The PDK used here is IHP SG13G2 with a modified .lib file: the timing, capacitance and power values were changed, while the .lef, .gds and wire RC files are unchanged. All results below are for the modified .lib, and differ from what the original PDK gives.

`src/rtl/fetch_stage_pkg.sv`:
```
// Shared fetch-stage definitions: widths, reset/bubble defaults, IF/ID payload.
package fetch_stage_pkg;

  localparam int unsigned XLEN = 32;

  typedef logic [XLEN-1:0] word_t;

  localparam word_t PC_RESET_DEFAULT  = 32'h0000_0000;
  localparam word_t NOP_INSTR_DEFAULT = 32'h0000_0000;  // sll $0,$0,0
  localparam word_t PC_STEP           = 32'd4;

  // IF/ID pipeline register payload
  typedef struct packed {
    logic  valid;
    word_t pc;
    word_t pc4;
    word_t instr;
  } ifid_t;

  // Force a byte address onto a word boundary
  function automatic word_t align_pc(input word_t addr);
    return addr & ~word_t'(3);
  endfunction

endpackage

```
`src/rtl/fetch_stage_if.sv`:
```
// Fetch-stage bus: hazard/EX controls in, instruction memory, IF/ID outputs.
interface fetch_stage_if;
  import fetch_stage_pkg::*;

  logic  stall_i;
  logic  redirect_i;
  word_t redirect_pc_i;
  word_t im_addr_o;
  word_t im_rdata_i;
  logic  ifid_valid_o;
  word_t ifid_pc_o;
  word_t ifid_pc4_o;
  word_t ifid_instr_o;
  logic  misalign_o;
  word_t fetch_count_o;

  // Fetch-stage side
  modport master (
    input  stall_i, redirect_i, redirect_pc_i, im_rdata_i,
    output im_addr_o, ifid_valid_o, ifid_pc_o, ifid_pc4_o, ifid_instr_o,
           misalign_o, fetch_count_o
  );

  // Environment side (hazard unit, EX, instruction memory, decode)
  modport slave (
    output stall_i, redirect_i, redirect_pc_i, im_rdata_i,
    input  im_addr_o, ifid_valid_o, ifid_pc_o, ifid_pc4_o, ifid_instr_o,
           misalign_o, fetch_count_o
  );

endinterface

```
`src/rtl/fetch_stage_ifid_reg.sv`:
```
// IF/ID pipeline register with hold (default), load and bubble controls.
module fetch_stage_ifid_reg
  import fetch_stage_pkg::*;
#(
  parameter word_t NOP_INSTR = NOP_INSTR_DEFAULT
) (
  input  logic  clock,
  input  logic  reset,
  input  logic  load_i,
  input  logic  bubble_i,
  input  word_t pc_i,
  input  word_t instr_i,
  output ifid_t ifid_o
);

  ifid_t ifid_d;
  ifid_t ifid_q;

  // Bubble wins over load; a bubble keeps pc/pc4 of the squashed slot
  always_comb begin
    ifid_d = ifid_q;
    if (bubble_i) begin
      ifid_d.valid = 1'b0;
      ifid_d.instr = NOP_INSTR;
    end else if (load_i) begin
      ifid_d.valid = 1'b1;
      ifid_d.pc    = pc_i;
      ifid_d.pc4   = pc_i + PC_STEP;
      ifid_d.instr = instr_i;
    end
  end

  // IF/ID state register
  always_ff @(posedge clock or negedge reset) begin
    if (!reset) begin
      ifid_q.valid <= 1'b0;
      ifid_q.pc    <= '0;
      ifid_q.pc4   <= '0;
      ifid_q.instr <= NOP_INSTR;
    end else begin
      ifid_q <= ifid_d;
    end
  end

  assign ifid_o = ifid_q;

endmodule

```
`src/rtl/fetch_stage.sv`:
```
// Instruction fetch: PC, next-PC select, fetch counter, misalign flag, IF/ID.
module fetch_stage
  import fetch_stage_pkg::*;
#(
  parameter word_t PC_RESET  = PC_RESET_DEFAULT,
  parameter word_t NOP_INSTR = NOP_INSTR_DEFAULT
) (
  input logic           clock,
  input logic           reset,
  fetch_stage_if.master bus
);

  word_t pc_d,    pc_q;
  word_t count_d, count_q;
  logic  misalign_d, misalign_q;
  logic  load_c;
  logic  bubble_c;
  ifid_t ifid;

  // Next-PC select: redirect (squash) > stall (hold) > sequential fetch
  always_comb begin
    pc_d       = pc_q;
    count_d    = count_q;
    misalign_d = misalign_q;
    load_c     = 1'b0;
    bubble_c   = 1'b0;
    if (bus.redirect_i) begin
      pc_d     = align_pc(bus.redirect_pc_i);
      bubble_c = 1'b1;
      if (bus.redirect_pc_i[1:0] != 2'b00) begin
        misalign_d = 1'b1;
      end
    end else if (!bus.stall_i) begin
      pc_d    = pc_q + PC_STEP;
      count_d = count_q + 32'd1;
      load_c  = 1'b1;
    end
  end

  // PC, counter and sticky misalign registers
  always_ff @(posedge clock or negedge reset) begin
    if (!reset) begin
      pc_q       <= PC_RESET;
      count_q    <= '0;
      misalign_q <= 1'b0;
    end else begin
      pc_q       <= pc_d;
      count_q    <= count_d;
      misalign_q <= misalign_d;
    end
  end

  fetch_stage_ifid_reg #(
    .NOP_INSTR (NOP_INSTR)
  ) u_ifid_reg (
    .clock    (clock),
    .reset    (reset),
    .load_i   (load_c),
    .bubble_i (bubble_c),
    .pc_i     (pc_q),
    .instr_i  (bus.im_rdata_i),
    .ifid_o   (ifid)
  );

  assign bus.im_addr_o     = pc_q;
  assign bus.ifid_valid_o  = ifid.valid;
  assign bus.ifid_pc_o     = ifid.pc;
  assign bus.ifid_pc4_o    = ifid.pc4;
  assign bus.ifid_instr_o  = ifid.instr;
  assign bus.misalign_o    = misalign_q;
  assign bus.fetch_count_o = count_q;

endmodule

```
`src/flat_wrapper.sv`:
```
// flat-port wrapper written by rule: the top's interface ports become plain ports
module fetch_stage_flat import fetch_stage_pkg::*;
#(
  parameter word_t PC_RESET  = PC_RESET_DEFAULT,
  parameter word_t NOP_INSTR = NOP_INSTR_DEFAULT
)
  (clock, reset, bus_stall_i, bus_redirect_i, bus_redirect_pc_i, bus_im_rdata_i, bus_im_addr_o, bus_ifid_valid_o, bus_ifid_pc_o, bus_ifid_pc4_o, bus_ifid_instr_o, bus_misalign_o, bus_fetch_count_o);
  fetch_stage_if bus_i ();
  input logic clock;
  input logic reset;
  input wire logic [$bits(bus_i.stall_i)-1:0] bus_stall_i;
  input wire logic [$bits(bus_i.redirect_i)-1:0] bus_redirect_i;
  input wire logic [$bits(bus_i.redirect_pc_i)-1:0] bus_redirect_pc_i;
  input wire logic [$bits(bus_i.im_rdata_i)-1:0] bus_im_rdata_i;
  output wire logic [$bits(bus_i.im_addr_o)-1:0] bus_im_addr_o;
  output wire logic [$bits(bus_i.ifid_valid_o)-1:0] bus_ifid_valid_o;
  output wire logic [$bits(bus_i.ifid_pc_o)-1:0] bus_ifid_pc_o;
  output wire logic [$bits(bus_i.ifid_pc4_o)-1:0] bus_ifid_pc4_o;
  output wire logic [$bits(bus_i.ifid_instr_o)-1:0] bus_ifid_instr_o;
  output wire logic [$bits(bus_i.misalign_o)-1:0] bus_misalign_o;
  output wire logic [$bits(bus_i.fetch_count_o)-1:0] bus_fetch_count_o;
  assign bus_i.stall_i = bus_stall_i;
  assign bus_i.redirect_i = bus_redirect_i;
  assign bus_i.redirect_pc_i = bus_redirect_pc_i;
  assign bus_i.im_rdata_i = bus_im_rdata_i;
  assign bus_im_addr_o = bus_i.im_addr_o;
  assign bus_ifid_valid_o = bus_i.ifid_valid_o;
  assign bus_ifid_pc_o = bus_i.ifid_pc_o;
  assign bus_ifid_pc4_o = bus_i.ifid_pc4_o;
  assign bus_ifid_instr_o = bus_i.ifid_instr_o;
  assign bus_misalign_o = bus_i.misalign_o;
  assign bus_fetch_count_o = bus_i.fetch_count_o;
  fetch_stage #(.PC_RESET(PC_RESET), .NOP_INSTR(NOP_INSTR)) u_core (.clock(clock), .reset(reset), .bus(bus_i));
endmodule
```
`config.mk`:
```
export PLATFORM = ihp-sg13g2
export DESIGN_NAME = fetch_stage_flat
export DESIGN_NICKNAME = d
export VERILOG_FILES = /design/src/rtl/fetch_stage_pkg.sv /design/src/rtl/fetch_stage_if.sv /design/src/rtl/fetch_stage_ifid_reg.sv /design/src/rtl/fetch_stage.sv /design/src/flat_wrapper.sv
export SDC_FILE = /design/constraint.sdc
export NUM_CORES = 1
export LEC_CHECK = 0
export CAP_MARGIN = 10
export CORE_MARGIN = 17
export CORE_UTILIZATION = 56
export CTS_BUF_LIST = sg13g2_buf_16
export CTS_CLUSTER_SIZE = 7
export DETAILED_ROUTE_END_ITERATION = 8
export DONT_BUFFER_PORTS = 1
export LIB_FILES = /design/modified/sg13g2_stdcell_typ_1p20V_25C.lib
export PLACE_DENSITY = 0.84
export SLEW_MARGIN = 15
export SYNTH_ARGS = -nofsm -noshare
export SYNTH_HDL_FRONTEND = slang
export SYNTH_SLANG_ARGS = --single-unit
```
`constraint.sdc`:
```
create_clock -name clock -period 2.27 [get_ports clock]
set_input_delay 0.3405 -clock clock [delete_from_list [all_inputs] [get_ports clock]]
set_output_delay 0.3405 -clock clock [all_outputs]
set_load 0.03 [all_outputs]
```
`ihp-sg13g2_excerpts/config.mk`:
```
# From ihp-sg13g2/config.mk (excerpt)
# The design's config.mk overrides what is set with ?=.
export DONT_USE_CELLS += \
sg13g2_lgcp_1 \
sg13g2_sighold \
sg13g2_slgcp_1 \
sg13g2_dfrbp_2
export IO_PLACER_V ?= Metal2
export IO_PLACER_H ?= Metal3
export MIN_ROUTING_LAYER    ?= Metal2
export MAX_ROUTING_LAYER    ?= Metal5
```
`ihp-sg13g2_excerpts/tech.lef`:
```
# From ihp-sg13g2/lef/sg13g2_tech.lef (excerpt)
LAYER Metal2
  TYPE ROUTING ;
  DIRECTION VERTICAL ;
  PITCH 0.48 ;
  WIDTH 0.20 ;
END Metal2
LAYER Metal3
  TYPE ROUTING ;
  DIRECTION HORIZONTAL ;
  PITCH 0.42 ;
  WIDTH 0.20 ;
END Metal3
LAYER Metal4
  TYPE ROUTING ;
  DIRECTION VERTICAL ;
  PITCH 0.48 ;
  WIDTH 0.20 ;
END Metal4
LAYER Metal5
  TYPE ROUTING ;
  DIRECTION HORIZONTAL ;
  PITCH 0.42 ;
  WIDTH 0.20 ;
END Metal5
# From ihp-sg13g2/lef/sg13g2_stdcell.lef (excerpt)
SITE CoreSite
  CLASS CORE ;
  SIZE 0.48 BY 3.78 ;
END CoreSite
```
`ihp-sg13g2_excerpts/setRC.tcl`:
```
# From ihp-sg13g2/setRC.tcl (excerpt)
# kohm/um and pF/um, for estimates until the routed wires are extracted.
set_layer_rc -layer Metal2 -resistance 2.53519E-03 -capacitance 1.69121E-04
set_layer_rc -layer Metal3 -resistance 1.54329E-03 -capacitance 1.82832E-04
set_layer_rc -layer Metal4 -resistance 6.31424E-04 -capacitance 1.66454E-04
set_layer_rc -layer Metal5 -resistance 6.84051E-04 -capacitance 8.57431E-05
set_wire_rc -signal -resistance 2.07259E-03 -capacitance 1.73072E-04
set_wire_rc -clock -resistance 2.48603E-03 -capacitance 1.44812E-04
```
`ihp-sg13g2_excerpts/modified/cells.lib`:
```
/* modified .lib (not the original values) */
/* An excerpt, not the whole library; the values are the modified ones that the flow read. It holds,
   for a selection of cell families, the type with the most total area after synthesis (run 1). It
   also covers part of the worst setup path after synthesis (run 1). Some of that path's arcs have
   their delay table, with only the index points near the path's slews and loads. Further tables are
   examples, with their first few index points only. Other cells, attributes and tables are omitted.
   */
/* /design/modified/sg13g2_stdcell_typ_1p20V_25C.lib (modified) */
library (sg13g2_stdcell_typ_1p20V_25C) {
  delay_model : table_lookup;
  capacitive_load_unit (1,pf);
  leakage_power_unit : "1pW";
  time_unit : "1ns";
  voltage_unit : "1V";
  nom_voltage : 1.2;
  power_lut_template (POWER_7x7ds1) {
    variable_1 : input_transition_time;
    variable_2 : total_output_net_capacitance;
  }
  lu_table_template (TIMING_DELAY_7x7ds1) {
    variable_1 : input_net_transition;
    variable_2 : total_output_net_capacitance;
  }
  power_lut_template (passive_POWER_7x1ds1) {
    variable_1 : input_transition_time;
  }
  cell (sg13g2_a21oi_1) {
    area : 9.072;
    cell_leakage_power : 91.5816;
    pin (Y) {
      direction : "output";
      function : "!((A1*A2)+B1)";
      timing () {
        related_pin : "A1";
        timing_sense : negative_unate;
        timing_type : combinational;
        cell_rise (TIMING_DELAY_7x7ds1) {
          index_1 ("0.0186, 0.0966, 0.174");
          index_2 ("0.001, 0.0234, 0.039");
          values ( \
            "0.0839693, 0.319878, 0.481037", \
            "0.13004, 0.37798, 0.539898", \
            "0.155259, 0.426829, 0.590807" \
          );
        }
      }
    }
    pin (A1) {
      direction : "input";
      capacitance : 0.00443046;
    }
    pin (A2) {
      direction : "input";
      capacitance : 0.00448275;
    }
    pin (B1) {
      direction : "input";
      capacitance : 0.00423109;
    }
  }
  cell (sg13g2_and2_1) {
    area : 9.072;
    cell_leakage_power : 78.4377;
    pin (X) {
      direction : "output";
      function : "(A*B)";
      timing () {
        related_pin : "A";
        timing_sense : positive_unate;
        timing_type : combinational;
        cell_rise (TIMING_DELAY_7x7ds1) {
          index_1 ("0.0186, 0.0966, 0.174");
          index_2 ("0.001, 0.0234");
          values ( \
            "0.123313, 0.251253", \
            "0.183186, 0.312936", \
            "0.222476, 0.353763" \
          );
        }
      }
    }
    pin (A) {
      direction : "input";
      capacitance : 0.00294937;
    }
    pin (B) {
      direction : "input";
      capacitance : 0.0029419;
    }
  }
  cell (sg13g2_buf_1) {
    area : 7.2576;
    cell_leakage_power : 86.0473;
    pin (X) {
      direction : "output";
      function : "A";
    }
    pin (A) {
      direction : "input";
      capacitance : 0.00298767;
    }
  }
  cell (sg13g2_buf_4) {
    area : 14.5152;
    pin (X) {
      direction : "output";
      function : "A";
      timing () {
        related_pin : "A";
        timing_sense : positive_unate;
        timing_type : combinational;
        cell_fall (TIMING_DELAY_7x7ds1) {
          index_1 ("0.0186, 0.0966, 0.174");
          index_2 ("0.001, 0.0936, 0.156");
          values ( \
            "0.0930425, 0.188703, 0.241468", \
            "0.148769, 0.245932, 0.298931", \
            "0.185542, 0.285813, 0.338765" \
          );
        }
      }
    }
    pin (A) {
      direction : "input";
      capacitance : 0.00488684;
    }
  }
  cell (sg13g2_buf_8) {
    area : 23.5872;
    pin (X) {
      direction : "output";
      function : "A";
      timing () {
        related_pin : "A";
        timing_sense : positive_unate;
        timing_type : combinational;
        cell_fall (TIMING_DELAY_7x7ds1) {
          index_1 ("0.0186, 0.0966");
          index_2 ("0.001, 0.1872");
          values ( \
            "0.0939308, 0.19159", \
            "0.149295, 0.248757" \
          );
        }
      }
    }
    pin (A) {
      direction : "input";
      capacitance : 0.0113068;
    }
  }
  cell (sg13g2_dfrbpq_1) {
    area : 48.9888;
    cell_leakage_power : 290.994;
    pin (Q) {
      direction : "output";
      function : "IQ";
      timing () {
        related_pin : "CLK";
        timing_sense : non_unate;
        timing_type : rising_edge;
        cell_rise (TIMING_DELAY_7x7ds1) {
          index_1 ("0.0186, 0.0966");
          index_2 ("0.039, 0.0648");
          values ( \
            "0.508554, 0.646545", \
            "0.582017, 0.71932" \
          );
        }
      }
    }
    pin (CLK) {
      direction : "input";
      capacitance : 0.00354519;
      internal_power () {
        rise_power (passive_POWER_7x1ds1) {
          index_1 ("0.0186, 0.0966, 0.174");
          values ( \
            "0.0151341, 0.0146049, 0.0146411" \
          );
        }
      }
    }
    pin (D) {
      direction : "input";
      capacitance : 0.00181711;
    }
    pin (RESET_B) {
      direction : "input";
      capacitance : 0.00651092;
    }
    ff (IQ,IQN) {
      clear : "RESET_B'";
      clocked_on : "CLK";
      next_state : "D";
    }
  }
  cell (sg13g2_inv_1) {
    area : 5.4432;
    cell_leakage_power : 26.4613;
    pin (Y) {
      direction : "output";
      function : "!(A)";
      timing () {
        related_pin : "A";
        timing_sense : negative_unate;
        timing_type : combinational;
        cell_rise (TIMING_DELAY_7x7ds1) {
          index_1 ("0.0186, 0.0966");
          index_2 ("0.001, 0.0234, 0.039");
          values ( \
            "0.0217986, 0.0899907, 0.135825", \
            "0.0422234, 0.135022, 0.182683" \
          );
        }
      }
    }
    pin (A) {
      direction : "input";
      capacitance : 0.00424383;
    }
  }
  cell (sg13g2_mux2_1) {
    area : 18.144;
    cell_leakage_power : 105.926;
    pin (X) {
      direction : "output";
      function : "(!S*A0)+(S*A1)";
      timing () {
        related_pin : "A0";
        timing_sense : positive_unate;
        timing_type : combinational;
        cell_rise (TIMING_DELAY_7x7ds1) {
          index_1 ("0.0186, 0.0966");
          index_2 ("0.001, 0.0234, 0.039");
          values ( \
            "0.0987584, 0.187037, 0.242526", \
            "0.143152, 0.231846, 0.287456" \
          );
        }
      }
    }
    pin (A0) {
      direction : "input";
      capacitance : 0.00344788;
    }
    pin (A1) {
      direction : "input";
      capacitance : 0.00357692;
    }
    pin (S) {
      direction : "input";
      capacitance : 0.00626238;
    }
  }
  cell (sg13g2_nand2_1) {
    area : 7.2576;
    cell_leakage_power : 38.9979;
    pin (Y) {
      direction : "output";
      function : "!(A*B)";
      internal_power () {
        related_pin : "B";
        rise_power (POWER_7x7ds1) {
          index_1 ("0.0186, 0.0966, 0.174");
          index_2 ("0.001, 0.0234");
          values ( \
            "0.00257032, 0.00276473", \
            "0.00236931, 0.00258536", \
            "0.0025226, 0.0025041" \
          );
        }
      }
    }
    pin (A) {
      direction : "input";
      capacitance : 0.00343426;
    }
    pin (B) {
      direction : "input";
      capacitance : 0.00354396;
    }
  }
  cell (sg13g2_nand3_1) {
    area : 9.072;
    pin (Y) {
      direction : "output";
      function : "!(A*B*C)";
      timing () {
        related_pin : "B";
        timing_sense : negative_unate;
        timing_type : combinational;
        cell_rise (TIMING_DELAY_7x7ds1) {
          index_1 ("0.0186, 0.0966, 0.174");
          index_2 ("0.001, 0.0234");
          values ( \
            "0.0490318, 0.154538", \
            "0.094698, 0.226462", \
            "0.119736, 0.284532" \
          );
        }
      }
    }
    pin (A) {
      direction : "input";
      capacitance : 0.00342693;
    }
    pin (B) {
      direction : "input";
      capacitance : 0.00358129;
    }
    pin (C) {
      direction : "input";
      capacitance : 0.00354521;
    }
  }
  cell (sg13g2_nor4_1) {
    area : 10.8864;
    cell_leakage_power : 63.8476;
    pin (Y) {
      direction : "output";
      function : "!(A+B+C+D)";
      timing () {
        related_pin : "A";
        timing_sense : negative_unate;
        timing_type : combinational;
        cell_rise (TIMING_DELAY_7x7ds1) {
          index_1 ("0.0186, 0.0966");
          index_2 ("0.001, 0.0234");
          values ( \
            "0.19582, 0.646597", \
            "0.238562, 0.690657" \
          );
        }
      }
    }
    pin (A) {
      direction : "input";
      capacitance : 0.00391264;
    }
    pin (B) {
      direction : "input";
      capacitance : 0.00393393;
    }
    pin (C) {
      direction : "input";
      capacitance : 0.00389375;
    }
    pin (D) {
      direction : "input";
      capacitance : 0.00371069;
    }
  }
  cell (sg13g2_o21ai_1) {
    area : 9.072;
    cell_leakage_power : 89.9144;
    pin (Y) {
      direction : "output";
      function : "!((A1+A2)*B1)";
      timing () {
        related_pin : "A1";
        timing_sense : negative_unate;
        timing_type : combinational;
        cell_rise (TIMING_DELAY_7x7ds1) {
          index_1 ("0.0186, 0.0966");
          index_2 ("0.001, 0.0234");
          values ( \
            "0.0955833, 0.319787", \
            "0.136348, 0.366126" \
          );
        }
      }
      internal_power () {
        related_pin : "B1";
        rise_power (POWER_7x7ds1) {
          index_1 ("0.0186, 0.0966");
          index_2 ("0.001, 0.0234");
          values ( \
            "0.0017434, 0.00227209", \
            "0.00158552, 0.00202911" \
          );
        }
      }
    }
    pin (A1) {
      direction : "input";
      capacitance : 0.00411329;
    }
    pin (A2) {
      direction : "input";
      capacitance : 0.00407553;
    }
    pin (B1) {
      direction : "input";
      capacitance : 0.00391575;
    }
  }
  cell (sg13g2_or4_1) {
    area : 14.5152;
    cell_leakage_power : 54.608;
    pin (X) {
      direction : "output";
      function : "(A+B+C+D)";
      timing () {
        related_pin : "B";
        timing_sense : positive_unate;
        timing_type : combinational;
        cell_fall (TIMING_DELAY_7x7ds1) {
          index_1 ("0.3294, 0.6408");
          index_2 ("0.001, 0.0234");
          values ( \
            "0.4806, 0.6492", \
            "0.562179, 0.741629" \
          );
        }
      }
      timing () {
        related_pin : "C";
        timing_sense : positive_unate;
        timing_type : combinational;
        cell_fall (TIMING_DELAY_7x7ds1) {
          index_1 ("0.0186, 0.0966, 0.174");
          index_2 ("0.001, 0.0234");
          values ( \
            "0.309203, 0.470351", \
            "0.356869, 0.519206", \
            "0.39661, 0.560535" \
          );
        }
      }
    }
    pin (A) {
      direction : "input";
      capacitance : 0.00269136;
    }
    pin (B) {
      direction : "input";
      capacitance : 0.00259704;
    }
    pin (C) {
      direction : "input";
      capacitance : 0.00256297;
    }
    pin (D) {
      direction : "input";
      capacitance : 0.00247758;
    }
  }
  cell (sg13g2_tielo) {
    area : 7.2576;
    cell_leakage_power : 26.0316;
    pin (L_LO) {
      direction : "output";
      function : "0";
    }
  }
  cell (sg13g2_xor2_1) {
    area : 14.5152;
    cell_leakage_power : 147.854;
    pin (X) {
      direction : "output";
      function : "(A^B)";
      timing () {
        related_pin : "A";
        timing_sense : non_unate;
        timing_type : combinational;
        cell_rise (TIMING_DELAY_7x7ds1) {
          index_1 ("0.0186, 0.0966");
          index_2 ("0.001, 0.0234");
          values ( \
            "0.108643, 0.352734", \
            "0.161578, 0.413969" \
          );
        }
      }
    }
    pin (A) {
      direction : "input";
      capacitance : 0.00723904;
    }
    pin (B) {
      direction : "input";
      capacitance : 0.00647087;
    }
  }
}
```
Results with the modified .lib:
-- Word level (Yosys, flattened, before mapping)
Cells that the tools add are included.
W data, S select, Z words.
- memories: 0
- bits in read-only memories: 0
- word-level logic and storage cells: 26
- flip-flop bits (word level): 162
- output and inout port bits: 162
- bits in latches: 0
- bits of input ports: 68
- memory bits (writable): 0
- reduce and logical (&&, ||, !) cells: 5
- add/subtract/negate cells: 2
- divide/modulo/power cells: 0
- bitwise logic cells: 3
- $mul: 0
- equality and inequality tests: 1
- shift operators: 0
- mux-type cells: 8
- order comparisons: 0
- operators with widths (cell ; number):
    $mux W97 ; 1
    $mux W32 ; 3
    $add A32 B1 Y32 const B ; 1
    $add A32 B3 Y32 const B ; 1
    $reduce_and A2 Y1 ; 3
    $mux W1 ; 4
    $reduce_bool A2 Y1 ; 2
    $not A1 Y1 ; 3
    $ne A2 B1 Y1 const B ; 1

-- Longest topological paths before layout
Gate-level depths: netlist (run 1).
- depth after elaboration: 4
- depth in mapped cells: 8
- gate-level depth less buffers: 4

-- Modules after synthesis
A second synthesis (run 1) with hierarchy kept.
- cell total of the unflattened synthesis: 742
- area, all modules: 13642.3 um2
- modules (own cells, without submodules) (module ; instances ; area an instance (um2) ; cells each ; sequential area each (um2)):
    fetch_stage_ifid_reg ; 1 ; 8014.1 ; 435 ; 4653.9
    fetch_stage ; 1 ; 5628.2 ; 307 ; 3086.3

-- Least setup slack after synthesis (run 1)
Ideal clock, no wire load.
- kind: reg2reg
- from: reg u_core.pc_q[14] (netlist: u_core.bus.im_addr_o[14])
- to: reg u_core.u_ifid_reg.ifid_q, in the netlist u_core.u_ifid_reg.ifid_o[57]
- library setup time: 259 ps
- path buffers: 2
- data arrival time: 2490 ps
- stages on the path, launching flop included: 7
- required time: 2011 ps
- clock period less this slack: 2749 ps
- slack: -479 ps
- path through: dfrbpq_1 -> nand4_1 -> or4_1 -> buf_4 -> buf_8 -> or4_1 -> nand3_1
- word-level cells in the longest chain between the ends: 1
- RTL lines (element ; RTL line ; source):
    from (decl) ; fetch_stage.sv:13 ; word_t pc_d, pc_q;
    from (signal assigned) ; fetch_stage.sv:47 ; pc_q <= pc_d;
    $add A32 B3 Y32 ; fetch_stage_ifid_reg.sv:28 ; ifid_d.pc4 = pc_i + PC_STEP;
    to (signal assigned) ; fetch_stage_ifid_reg.sv:41 ; ifid_q <= ifid_d;
    to (decl) ; fetch_stage_ifid_reg.sv:17 ; ifid_t ifid_q;
Every way passes these cells.
A chain may end at the register's enable or synchronous reset.

-- Worst setup path after layout (run 1)
- from: reg u_core.count_q[7] (netlist: u_core.bus.fetch_count_o[7])
- to: reg u_core.count_q[22] (netlist: u_core.bus.fetch_count_o[22])
- word-level cells in the longest chain between the ends: 1
- RTL lines (element ; RTL line ; source):
    from (decl) ; fetch_stage.sv:14 ; word_t count_d, count_q;
    from (signal assigned) ; fetch_stage.sv:48 ; count_q <= count_d;
    $add A32 B1 Y32 ; fetch_stage.sv:35 ; count_d = count_q + 32'd1;
Every way passes these cells.

-- Cells and area after synthesis (run 1), for the excerpt's cell types
- cells by type (library cell ; number ; area of all instances (um2)):
    dfrbpq_1 ; 156 ; 7642.3
    nand2_1 ; 134 ; 972.5
    nand3_1 ; 72 ; 653.2
    o21ai_1 ; 58 ; 526.2
    buf_1 ; 57 ; 413.7
    xor2_1 ; 27 ; 391.9
    or4_1 ; 25 ; 362.9
    a21oi_1 ; 37 ; 335.7
    mux2_1 ; 13 ; 235.9
    and2_1 ; 22 ; 199.6
    nor4_1 ; 17 ; 185.1
    buf_4 ; 7 ; 101.6
    inv_1 ; 12 ; 65.3
    buf_8 ; 2 ; 47.2
    tielo ; 1 ; 7.3
    types not in the excerpt (16) ; 169 ; 1841.2
    all cells ; 809 ; 13981.4

-- Slew, load and delay along the worst setup path after synthesis (run 1)
Ideal clock, no wire load.
- kind: reg2reg
- launch clock arrival: 0.0000 ns
- arc by arc (library cell ; pins ; edges ; input slew (ns) ; output load (pF) ; arc delay (ns) ; arrival at the output (ns)):
    dfrbpq_1 ; CLK->Q ; rise->rise ; 0.0000 ; 0.0521 ; 0.5610 ; 0.5610
    nand4_1 ; B->Y ; rise->fall ; 0.4185 ; 0.0207 ; 0.6038 ; 1.1648
    or4_1 ; B->X ; fall->fall ; 0.5166 ; 0.0047 ; 0.5584 ; 1.7232
    buf_4 ; A->X ; fall->fall ; 0.1019 ; 0.0367 ; 0.1888 ; 1.9120
    buf_8 ; A->X ; fall->fall ; 0.0664 ; 0.0309 ; 0.1438 ; 2.0558
    or4_1 ; C->X ; fall->fall ; 0.0426 ; 0.0035 ; 0.3416 ; 2.3974
    nand3_1 ; B->Y ; fall->rise ; 0.0854 ; 0.0018 ; 0.0927 ; 2.4901
- data arrival time: 2.4901 ns
- required time: 2.0110 ns
- slack: -0.4791 ns

Results with the modified .lib:
==> key figures, run 1 <==
Run status
  – Status: finished, violations left
  – Violated checks: max-fanout violations, negative setup slack

STA
  – Final worst slack: -0.227 ns
  – Max-fanout violation count: 1
  – Final period util: 110%
  – Hold slack: 0.000371 ns
  – Final Hold Viols: 0
  – RSZ-0062 raised after global routing: true
  – Setup-failing EPs final: 47
  – Slew @ Worst Pin: 0.674 ns
  – Max-slew violations: 0
  – Fin crit period: 2.50 ns
  – Rel. slew slack: 73.1%
  – Final setup TNS: -4.07 ns
  – Clock Skews: 0.0137 ns
  – Fmax: 400 MHz

Die
  – Die Span Y: 192 um
  – I/O pins: 230
  – DIE AREA: 36900 um^2
  – Initial Utilization: 57.3%
  – Core area: 24400 um^2
  – Row count: 41
  – Well Taps: 0
  – Die X-Extent: 192 um

Logic synthesis
  – Synth Register Bits: 156
  – Cell variety after synth: 31
  – Synth Instances: 809
  – Post-synthesis average cell area: 17.3 um^2
  – Yosys warnings: 1
  – Post-synthesis sequential area ratio: 54.7%
  – Post-Synthesis Cell Area: 14000 um^2

Worst setup path
  – WP data required: 2.39 ns
  – Worst Setup End Kind: flop
  – Worst Reg-to-Reg Cells: 6
  – CP Data Arrival Time: 2.61 ns
  – R2R setup slack: -0.23 ns
  – Crit path launch type: flop
  – Critical path class: flop to flop
  – CP max FO: 7

Cells and area
  – Synth-to-Final Area Change: 29.3%
  – Antenna cell count: 0
  – Share of post-route cells with drive strength above 1: 17.7%
  – Nets: 1055
  – Fillers: 922
  – Core Util, Final: 74.1%

Power
  – Sequential Power Share: 50.7%
  – Maximum vdd drop: 0.00762 V
  – Pwr dens: 658 nW/um^2
  – P_sw: 0.00230 W
  – Pwr Total: 0.0119 W
  – Clk network pwr share: 42.5%
  – Combinational share of power: 6.8%
  – Pleak: 313 nW
  – Sw frac: 19.4%
  – Pint: 0.00959 W

GRT
  – Overall global routing resource usage: 12.6%
  – Pin count of the biggest net entering global routing: 157
  – Total grt overflow: 0
  – Global-route wire length before repair: 52900 um
  – Vias in the first global route: 6785
  – Initial antenna violation count: 0

Detailed routing
  – Initial DRT Pass Iterations: 5
  – Via count: 7084
  – Antenna Nets Post-Route: 0
  – DRC Markers: 0
  – Routed len/inst: 36.9 um
  – Total wire length: 36800 um
  – DRT iter0 DRCs: 679
  – Avg Vias per Cell: 7.11

Clock network
  – Reg clk slew, reported paths: 0.03 ns
  – Clock Sinks: 156
  – CTS Buf Count: 49
  – H-tree depth: 5
  – Root buf cell: buf_16
  – Clk buf depth: 3
  – CTS tree: built
  – Worst-skew pair later-pin latency: 0.51 ns

Worst hold path
  – WHS Path Cells: 1
  – Hold Crit Class: input pin to flop

Placement
  – Gpl congestion: 0.638
  – Dpl hpwl: 24000 um
  – Port-buffer cells: 0

Run
  – Number of max-cap violations: 0
final timing paths:
| kind | from | to |
|---|---|---|
| min in group asynchronous | reset | u_core.bus.im_addr_o[22] |
| worst min register to register | u_core.bus.fetch_count_o[6] | u_core.bus.fetch_count_o[6] |
| worst min-delay path | bus_redirect_i | u_core.u_ifid_reg.ifid_o[13] |
| worst max-delay path | u_core.bus.fetch_count_o[7] | u_core.bus.fetch_count_o[22] |
| worst max register to register | u_core.bus.fetch_count_o[7] | u_core.bus.fetch_count_o[22] |
| max in group asynchronous | reset | u_core.bus.fetch_count_o[4] |
kinds of logic (layout without fill, tap and decap cells):
| kind of cell | count (synthesis) | after routing | share of synthesized area, % |
|---|---|---|---|
| AOI/OAI and AO/OA | 126 | 126 | 8.85 |
| xor gates and xnor gates | 50 | 50 | 5.19 |
| buffers and inverters | 90 | 272 | 5.27 |
| DFF | 156 | 156 | 54.7 |
| muxes | 13 | 13 | 1.69 |
| other | 1 | 6 | 0.0519 |
| and+or+nand+nor | 373 | 373 | 24.3 |
synthesized netlist by cell type, drive strengths merged:
cell | number | share of area (%)
dfrbpq | 156 | 55
nand2 | 134 | 7.0
buf | 78 | 4.8
nand3 | 72 | 4.7
o21ai | 58 | 3.8
a21oi | 37 | 2.4
xor2 | 27 | 2.8
nand4 | 25 | 1.9
or4 | 25 | 2.6
xnor2 | 23 | 2.4
and2 | 22 | 1.4
a21o | 21 | 1.9
nor2b | 19 | 1.2
nor3 | 19 | 1.3
nor4 | 19 | 1.6
nor2 | 18 | 0.93
mux2 | 13 | 1.7
inv | 12 | 0.47
a22oi | 10 | 0.78
nand2b | 9 | 0.58
and4 | 6 | 0.62
or2 | 2 | 0.13
and3 | 1 | 0.091
nand3b | 1 | 0.091
or3 | 1 | 0.091
tielo | 1 | 0.052
power groups by stage:
stage | sequential, W | clock, W | combinational [W]
final | 0.00603 | 0.00506 | 0.000808
after global routing | 0.00606 | 0.00521 | 0.000865
after CTS | 0.00603 | 0.00505 | 0.000762
after detailed placement | 0.00607 | 0 | 0.000730
after global placement | 0.00606 | 0 | 0.000698
after floorplan | 0.00615 | 0 | 0.000435
timing repair:
item	4_1_cts	5_1_grt
endpoints found under the hold margin	22	0
setup buffers	13	24
resized for setup	25	47
setup endpoints to repair	60	65
pin swaps	29	59
hold buffers	4	0
through the flow:
stage | area (um^2) | setup slack, ns | std cells
floorplan | 14400 | -0.233 | 814
global placement | 14900 | -0.107 | 893
detailed placement | 14900 | -0.199 | 893
CTS | 17500 | -0.138 | 970
global route | 18100 | -0.383 | 996
finish | 18100 | -0.227 | 996
routing by layer:
metal   wire, um  track usage (%)  vias to the layer above
Metal5        16                0                        -
Metal4      1890            0.206                        2
Metal2     19300             32.9                     3485
Metal1         -                -                     3289
Metal3     15600             19.0                      308
final cells by class:
type / instances / area (um^2) / area share, %
sequential: 156 / 7700 / 42.6
timing repair buffer: 200 / 2140 / 11.8
inverter: 12 / 65.3 / 0.361
clock buffer: 49 / 2220 / 12.3
tie: 6 / 43.5 / 0.241
clock inverter: 11 / 59.9 / 0.331
multi-input combinational: 562 / 5840 / 32.3
layout by cell type, fill, tap and decap left out, types with 3 or more instances in the layout:
| cell | n |
|---|---|
| buf_4 | 12 |
| buf_16 | 55 |
| buf_8 | 18 |
| or4_1 | 25 |
| a21oi_1 | 37 |
| and2_1 | 22 |
| o21ai_1 | 58 |
| a22oi_1 | 10 |
| buf_2 | 24 |
| and4_2 | 3 |
| nand2b_1 | 9 |
| nor2b_1 | 19 |
| inv_1 | 23 |
| nand3_1 | 72 |
| dfrbpq_2 | 34 |
| nand2_1 | 129 |
| dfrbpq_1 | 122 |
| nor3_2 | 5 |
| nor2_1 | 17 |
| and4_1 | 3 |
| nor4_2 | 19 |
| nand4_1 | 25 |
| nor3_1 | 14 |
| a21o_1 | 21 |
| tielo | 6 |
| buf_1 | 136 |
| dlygate4sd3_1 | 4 |
| nand2_2 | 5 |
| xor2_1 | 27 |
| xnor2_1 | 23 |
| mux2_1 | 13 |
critical path: stages (launching register included):
cell,delay [ns]
dfrbpq_2,0.37
and2_1,0.24
nand4_1,0.29
buf_4,0.29
buf_4,0.22
nor4_2,0.27
xor2_1,0.43
registers in the layout, summed over array words and instances (netlist names):
name,count
u_core.u_ifid_reg.ifid_o,93
u_core.bus.im_addr_o,30
u_core.bus.fetch_count_o,32
u_core.bus.misalign_o,1
(Power assumes the default switching activity.)
==> run 2: changes to the inputs <==
--- a/config.mk
+++ b/config.mk
@@ -13,7 +13,7 @@
 export DETAILED_ROUTE_END_ITERATION = 8
 export DONT_BUFFER_PORTS = 1
 export LIB_FILES = /design/modified/sg13g2_stdcell_typ_1p20V_25C.lib
-export PLACE_DENSITY = 0.84
+export PLACE_DENSITY = 0.78
 export SLEW_MARGIN = 15
 export SYNTH_ARGS = -nofsm -noshare
 export SYNTH_HDL_FRONTEND = slang
Results with the modified .lib:
==> run 2 against run 1 <==
The run still ends with max-fanout violations, negative setup slack unresolved. Final cell count is 1.5% lower. Sequential share of layout area is 0.70 points higher. Wire length is 6.6% lower. Combinational power is 4.8% lower. Global-route usage is 0.70 points lower. Register-to-register slack worse by 0.05 ns. Clock skew is 0.0022 ns higher. Clock-buffer cell count stayed put. Maximum frequency is 2.0% lower. Core utilization is 1.2 points lower. Sequential power hardly changed. Flip-flop and latch count stayed put. Largest power group unchanged.
==> key figures, run 2 (synthesis results as in run 1) <==
Power
  – Pint: 0.00958 W (-0.14%)
  – Sequential Power Share: 50.8% (about the same)
  – Maximum vdd drop: 0.0237 V (+210%)
  – Clk network pwr share: 42.7% (+0.2 points)
  – Pwr Total: 0.0118 W (-0.39%)
  – Pleak: 316 nW (+0.75%)
  – Sw frac: 19.1% (-0.20 points)
  – P_sw: 0.00227 W (-1.4%)
  – Pwr dens: 666 nW/um^2 (+1.2%)
  – Combinational share of power: 6.5% (-0.3 points)

Worst setup path
  – R2R setup slack: -0.28 ns (-0.05 ns)
  – Critical path class: flop to flop
  – Crit path launch type: flop
  – Worst Reg-to-Reg Cells: 5 (-1)
  – WP data required: 2.42 ns (+0.03 ns)
  – CP max FO: 5 (-2)
  – CP Data Arrival Time: 2.70 ns (+0.09 ns)
  – RR Startpoint: u_core.bus.fetch_count_o[15]
  – R2R Path End: u_core.bus.fetch_count_o[22]
  – Worst Setup End Kind: flop

Clock network
  – CTS tree: built
  – Worst-skew pair later-pin latency: 0.52 ns (about the same)
  – Root buf cell: buf_16
  – CTS Buf Count: 49 (unchanged)
  – Clk buf depth: 3 (unchanged)
  – Reg clk slew, reported paths: 0.03 ns (about the same)
  – Clock Sinks: 156 (unchanged)
  – H-tree depth: 5 (unchanged)

Worst hold path
  – WHS Path Cells: 1 (unchanged)
  – HP Start: bus_redirect_i
  – Hold Path End: u_core.u_ifid_reg.ifid_o[18]
  – Hold Crit Class: input pin to flop

Die
  – DIE AREA: 36900 um^2 (unchanged)
  – Core area: 24400 um^2 (unchanged)
  – I/O pins: 230 (unchanged)
  – Die X-Extent: 192 um (unchanged)
  – Row count: 41 (unchanged)
  – Die Span Y: 192 um (unchanged)
  – Well Taps: 0 (unchanged)
  – Initial Utilization: 57.3% (unchanged)

GRT
  – Overall global routing resource usage: 11.9% (-0.70 points)
  – Global-route wire length before repair: 50200 um (-5.2%)
  – Initial antenna violation count: 0 (unchanged)
  – Vias in the first global route: 6584 (-3.0%)
  – Total grt overflow: 0 (unchanged)
  – Pin count of the biggest net entering global routing: 157 (unchanged)

Detailed routing
  – Total wire length: 34300 um (-6.6%)
  – Avg Vias per Cell: 6.97 (-1.9%)
  – DRC Markers: 0 (unchanged)
  – Antenna Nets Post-Route: 0 (unchanged)
  – Via count: 6842 (-3.4%)
  – Initial DRT Pass Iterations: 5 (unchanged)
  – DRT iter0 DRCs: 571 (-16%)
  – Routed len/inst: 35.0 um (-5.1%)

Cells and area
  – Nets: 1039 (-1.5%)
  – Antenna cell count: 0 (unchanged)
  – Max reg flops: 93 (unchanged)
  – Core Util, Final: 72.9% (-1.2 points)
  – Commonest non-fill, non-tap cell in the layout: buf_1
  – Share of post-route cells with drive strength above 1: 16.6% (-1.1 points)
  – Final instance area: 17800 um^2 (-1.6%)
  – Synth-to-Final Area Change: 27.2%
  – Most frequent cells in the layout: 133 x buf_1, 132 x nand2_1, 121 x dfrbpq_1

STA
  – Clock Skews: 0.0159 ns (+0.00216 ns)
  – Max-slew violations: 0 (unchanged)
  – Rel. slew slack: 80.5% (+7.4 points)
  – RSZ-0062 raised after global routing: true
  – Fmax: 392 MHz (-2.0%)
  – Final setup TNS: -6.30 ns (-2.23 ns)
  – Max-fanout violation count: 1 (unchanged)
  – Final worst slack: -0.278 ns (-0.0515 ns)
  – Final Hold Viols: 0 (unchanged)
  – Slew @ Worst Pin: 0.489 ns (-0.185 ns)
  – Setup-failing EPs final: 50 (+6.4%)
  – Fin crit period: 2.55 ns (+0.0515 ns)
  – Final period util: 112% (+2.3 points)

Placement
  – Place WS: -0.218 ns (-0.0194 ns)
  – Placed cell area: 14800 um^2 (-0.85%)
  – Gpl congestion: 0.612 (-4.0%)
  – Dpl hpwl: 23300 um (-2.8%)
  – Port-buffer cells: 0 (unchanged)

Run
  – Number of max-cap violations: 0 (unchanged)

Run status
  – Status: finished, violations left
  – Violated checks: max-fanout violations, negative setup slack
==> run 2: changes by cell type in the layout (fill, tap and decap cells not counted), sizes merged <==
| cell | previous run | this run |
|---|---|---|
| dlygate4sd3 | 4 | 3 |
| inv | 23 | 24 |
| buf | 245 | 230 |
==> run 2: power groups by stage <==
stage	combinational, W	sequential [W]	clock, W
6_report	0.000769	0.00602	0.00506
4_1_cts	0.000737	0.00602	0.00505
2_1_floorplan	0.000435	0.00615	0
5_1_grt	0.000832	0.00605	0.00521
3_3_place_gp	0.000684	0.00605	0
3_5_place_dp	0.000713	0.00607	0
==> run 2: layer usage <==
layer	vias up	routed length, um	GRT usage [%]
Metal5	-	50	0
Metal4	8	1770	0.290
Metal3	283	14900	18.3
Metal2	3297	17600	30.5
Metal1	3254	-	-
==> run 2: repair_timing <==
| item | 4_1_cts | 5_1_grt |
|---|---|---|
| endpoints found under the hold margin | 3 | 0 |
| cloned | 0 | 0 |
| hold buffers | 3 | 0 |
| setup buffers | 24 | 21 |
| pin swaps | 30 | 38 |
| setup endpoints to repair | 57 | 69 |
| resized for setup | 28 | 32 |
==> run 2: final cells by class <==
class	instances	area, um^2
Clock inverter	12	65.3
Timing Repair Buffer	184	1850
Tie cell	6	43.5
Inverter	12	65.3
Clock buffer	49	2220
Multi-Input combinational cell	562	5830
Sequential cell	156	7710
Fill cell	962	6620
==> run 2: metrics by stage <==
stage          std cells  hold slack, ns
2_1_floorplan        814           0.527
3_3_place_gp         880           0.548
3_5_place_dp         880           0.562
4_1_cts              968         0.00157
5_1_grt              981          0.0374
6_report             981          0.0240
==> run 2: critical path, stage by stage (launching register included) <==
cell and delay, ns:
dfrbpq_2 0.37, nand4_1 0.37, or2_2 0.47, buf_2 0.25
nor4_2 0.35, xor2_1 0.38
==> run 2: worst max-delay path by stage <==
stage	cells after the start	slack, ns	end	from
4_1_cts	7	-0.23	u_core.bus.fetch_count_o[27]	u_core.bus.fetch_count_o[5]
6_report	5	-0.28	u_core.bus.fetch_count_o[22]	u_core.bus.fetch_count_o[15]
2_1_floorplan	6	-0.23	u_core.u_ifid_reg.ifid_o[57]	u_core.bus.im_addr_o[14]
3_5_place_dp	6	-0.22	u_core.u_ifid_reg.ifid_o[45]	u_core.bus.im_addr_o[3]
5_1_grt	8	-0.44	u_core.bus.fetch_count_o[13]	u_core.bus.fetch_count_o[2]
3_3_place_gp	6	-0.11	u_core.bus.im_addr_o[25]	u_core.bus.im_addr_o[14]
==> run 3: changes to the inputs <==
--- a/config.mk
+++ b/config.mk
@@ -7,14 +7,16 @@
 export LEC_CHECK = 0
 export CAP_MARGIN = 10
 export CORE_MARGIN = 17
-export CORE_UTILIZATION = 56
+export CORE_UTILIZATION = 62
 export CTS_BUF_LIST = sg13g2_buf_16
 export CTS_CLUSTER_SIZE = 7
 export DETAILED_ROUTE_END_ITERATION = 8
 export DONT_BUFFER_PORTS = 1
+export HOLD_SLACK_MARGIN = 0.1
 export LIB_FILES = /design/modified/sg13g2_stdcell_typ_1p20V_25C.lib
-export PLACE_DENSITY = 0.78
+export PLACE_DENSITY = 0.82
 export SLEW_MARGIN = 15
 export SYNTH_ARGS = -nofsm -noshare
 export SYNTH_HDL_FRONTEND = slang
+export SYNTH_HIERARCHICAL = 1
 export SYNTH_SLANG_ARGS = --single-unit
==> constraint.sdc (replaced) <==
create_clock -name clock -period 2.58 [get_ports clock]
set_input_delay 0.387 -clock clock [delete_from_list [all_inputs] [get_ports clock]]
set_output_delay 0.387 -clock clock [all_outputs]
set_load 0.03 [all_outputs]
Results with the modified .lib:
==> run 3 against run 2 <==
The run still ends with max-fanout violations, negative setup slack unresolved. Critical path type unchanged. Wire length rose by 1.2%. Clock-buffer cell count did not move. Power fell by 11%. Worst setup slack improved by 0.061 ns. Synthesized area fell by 2.4%. Combinational power fell by 18%.
==> key figures, run 3 <==
Die
  – Core area: 21200 um^2 (-13%)
  – Initial Utilization: 64.2% (+6.9 points)
  – Well Taps: 0 (unchanged)
  – DIE AREA: 33200 um^2 (-9.8%)
  – I/O pins: 230 (unchanged)
  – Row count: 38 (-7.3%)
  – Die X-Extent: 182 um (-5.0%)
  – Die Span Y: 182 um (-5.0%)

STA
  – Max-slew violations: 0 (unchanged)
  – Final worst slack: -0.217 ns (+0.0612 ns)
  – Clock Skews: 0.0115 ns (-0.00431 ns)
  – Slew @ Worst Pin: 0.573 ns (+0.0841 ns)
  – Max-fanout violation count: 1 (unchanged)
  – Fin crit period: 2.80 ns (+0.249 ns)
  – Rel. slew slack: 77.1% (-3.4 points)
  – Final period util: 108% (-3.8 points)
  – RSZ-0062 raised after global routing: true
  – Final Hold Viols: 0 (unchanged)
  – Setup-failing EPs final: 16 (-68%)
  – Fmax: 357 MHz (-8.9%)

Logic synthesis
  – Post-synth top area share: 56.7% (+2.1 points)
  – Top FF cell, synth: dfrbpq_1
  – Yosys top cell by area: dfrbpq_1
  – Synth Register Bits: 158 (+1.3%)
  – Top cells by area, synth: dfrbpq_1 57%, nand2_1 5.9%, xnor2_1 4.5%
  – Post-synthesis sequential area ratio: 56.7% (+2.1 points)
  – Post-synthesis average cell area: 18.4 um^2 (+6.4%)
  – Synth Instances: 742 (-8.3%)
  – Cell variety after synth: 33 (+6.5%)
  – Yosys warnings: 5 (+4)
  – Count leader, synth: dfrbpq_1
  – Post-Synthesis Cell Area: 13600 um^2 (-2.4%)
  – Top cells by count, synth: 158 x dfrbpq_1, 111 x nand2_1, 53 x o21ai_1

Worst setup path
  – RR Startpoint: u_core/bus.im_addr_o[11]
  – CP max FO: 8 (+3)
  – R2R setup slack: -0.22 ns (+0.06 ns)
  – Crit path launch type: flop
  – Worst Reg-to-Reg Cells: 8 (+3)
  – CP Data Arrival Time: 2.98 ns (+0.28 ns)
  – WP data required: 2.76 ns (+0.34 ns)
  – R2R Path End: u_core/bus.im_addr_o[18]
  – Worst Setup End Kind: flop
  – Critical path class: flop to flop

Run status
  – Status: finished, violations left
  – Violated checks: max-fanout violations, negative setup slack

Detailed routing
  – Antenna Nets Post-Route: 0 (unchanged)
  – Total wire length: 34700 um (+1.2%)
  – DRT iter0 DRCs: 626 (+9.6%)
  – Routed len/inst: 36.5 um (+4.1%)
  – Avg Vias per Cell: 7.09 (+1.6%)
  – Via count: 6754 (-1.3%)
  – DRC Markers: 0 (unchanged)
  – Initial DRT Pass Iterations: 5 (unchanged)

Cells and area
  – Synth-to-Final Area Change: 28.6%
  – Commonest non-fill, non-tap cell in the layout: buf_1
  – Max reg flops: 95 (+2.2%)
  – Antenna cell count: 0 (unchanged)
  – Final instance area: 17500 um^2 (-1.3%)
  – Most frequent cells in the layout: 132 x buf_1, 128 x dfrbpq_1, 103 x nand2_1
  – Area of the multi-input gates: 5560 um^2 (-4.7%)
  – Nets: 1013 (-2.5%)
  – Fillers: 653 (-32%)
  – Share of post-route cells with drive strength above 1: 14.9% (-1.7 points)
  – FF/Latch Area: 7790 um^2 (+1.2%)

Power
  – Pint: 0.00852 W (-11%)
  – Combinational share of power: 6.0% (-0.5 points)
  – Clk network pwr share: 42.3% (-0.4 points)
  – P_sw: 0.00201 W (-12%)
  – Pwr dens: 600 nW/um^2 (-9.9%)
  – Sw frac: 19.1% (-0.092 points)
  – Sequential Power Share: 51.6% (+0.8 points)
  – Pwr Total: 0.0105 W (-11%)
  – Maximum vdd drop: 0.00780 V (-67%)
  – Pleak: 240 nW (-24%)

Run
  – Number of max-cap violations: 0 (unchanged)

Clock network
  – CTS tree: built
  – Clock Sinks: 158 (+1.3%)
  – CTS Buf Count: 49 (unchanged)
  – Worst-skew pair later-pin latency: 0.51 ns (about the same)
  – Root buf cell: buf_16
  – Clk buf depth: 3 (unchanged)
  – Reg clk slew, reported paths: 0.04 ns (about the same)
  – # hold bufs at CTS: 29 (+26)
  – H-tree depth: 5 (unchanged)

Worst hold path
  – WHS Path Cells: 1 (unchanged)
  – HP Start: bus_redirect_i
  – Hold Path End: u_core/bus.im_addr_o[21]
  – Hold Crit Class: input pin to flop

GRT
  – Initial antenna violation count: 0 (unchanged)
  – Vias in the first global route: 6145 (-6.7%)
  – Overall global routing resource usage: 13.0% (+1.1 points)
  – Global-route wire length before repair: 49000 um (-2.5%)
  – Total grt overflow: 0 (unchanged)
  – Pin count of the biggest net entering global routing: 159 (+1.3%)

Placement
  – Gpl congestion: 0.562 (-8.1%)
  – Port-buffer cells: 0 (unchanged)
  – Placed cell area: 14400 um^2 (-2.7%)
  – Dpl hpwl: 22000 um (-5.7%)
## run 3: critical path, stage by stage (launching register included)
cell	delay (ns)
dfrbpq_2	0.38
nand4_1	0.37
nor4_2	0.36
buf_2	0.28
buf_8	0.17
buf_1	0.12
nand4_1	0.24
xor2_1	0.29
o21ai_1	0.26
## run 3: worst max path at each step
stage | end | slack [ns] | depth (start not counted) | from
2_1_floorplan | u_core/bus.fetch_count_o[21] | -0.16 | 6 | u_core/bus.fetch_count_o[2]
3_3_place_gp | u_core/u_ifid_reg/ifid_o[57] | -0.008 | 7 | u_core/bus.im_addr_o[6]
3_5_place_dp | u_core/bus.fetch_count_o[21] | -0.12 | 6 | u_core/bus.fetch_count_o[5]
4_1_cts | u_core/bus.fetch_count_o[31] | -0.01 | 6 | u_core/bus.fetch_count_o[2]
5_1_grt | u_core/bus.im_addr_o[18] | -0.36 | 8 | u_core/bus.im_addr_o[11]
6_report | u_core/bus.im_addr_o[18] | -0.22 | 8 | u_core/bus.im_addr_o[11]
## run 3: layout make-up
class / count / area share (%)
Sequential cell: 158 / 44.4
Multi-Input combinational cell: 523 / 31.7
Clock buffer: 49 / 12.7
Timing Repair Buffer: 194 / 10.3
Inverter: 15 / 0.465
Clock inverter: 10 / 0.310
Tie cell: 4 / 0.165
## run 3: what timing repair did
item / CTS / global route
gates resized for setup: 4 / 31
setup buffers: 6 / 32
setup endpoints to repair: 21 / 46
endpoints found under the hold margin: 59 / 4
pin swaps: 9 / 27
## run 3: power by group through the flow
stage          sequential, W  clock (W)  combinational (W)
2_1_floorplan        0.00553          0           0.000306
3_3_place_gp         0.00547          0           0.000531
3_5_place_dp         0.00548          0           0.000554
4_1_cts              0.00544    0.00446           0.000603
5_1_grt              0.00546    0.00459           0.000680
6_report             0.00544    0.00446           0.000634
## run 3: cells by family after synthesis
group | after synthesis | synth area share (%)
and+or+nand+nor | 316 | 21.3
AOI/OAI and AO/OA | 113 | 8.07
buffers and inverters | 60 | 3.22
xor gates and xnor gates | 74 | 7.87
DFF | 158 | 56.7
other | 1 | 0.0532
muxes | 20 | 2.71
## run 3: metrics by stage
step                std cells  utilization, %  TNS, ns  setup WS, ns  hold WS [ns]
floorplan                 745               -    -1.47        -0.159         0.571
global placement          824            67.7  -0.0202      -0.00850         0.551
detailed placement        824            67.7   -0.383        -0.116         0.562
CTS                       918            81.0  -0.0120       -0.0120         0.101
global route              953            82.6    -4.79        -0.355         0.108
finish                    953            82.6    -1.39        -0.217        0.0560
## run 3: metal layers
metal | global-route usage [%] | up-vias | wire length (um)
Metal5 | 0 | - | 98
Metal1 | - | 3105 | -
Metal3 | 18.4 | 376 | 14000
Metal2 | 35.0 | 3263 | 18200
Metal4 | 0.552 | 10 | 2450
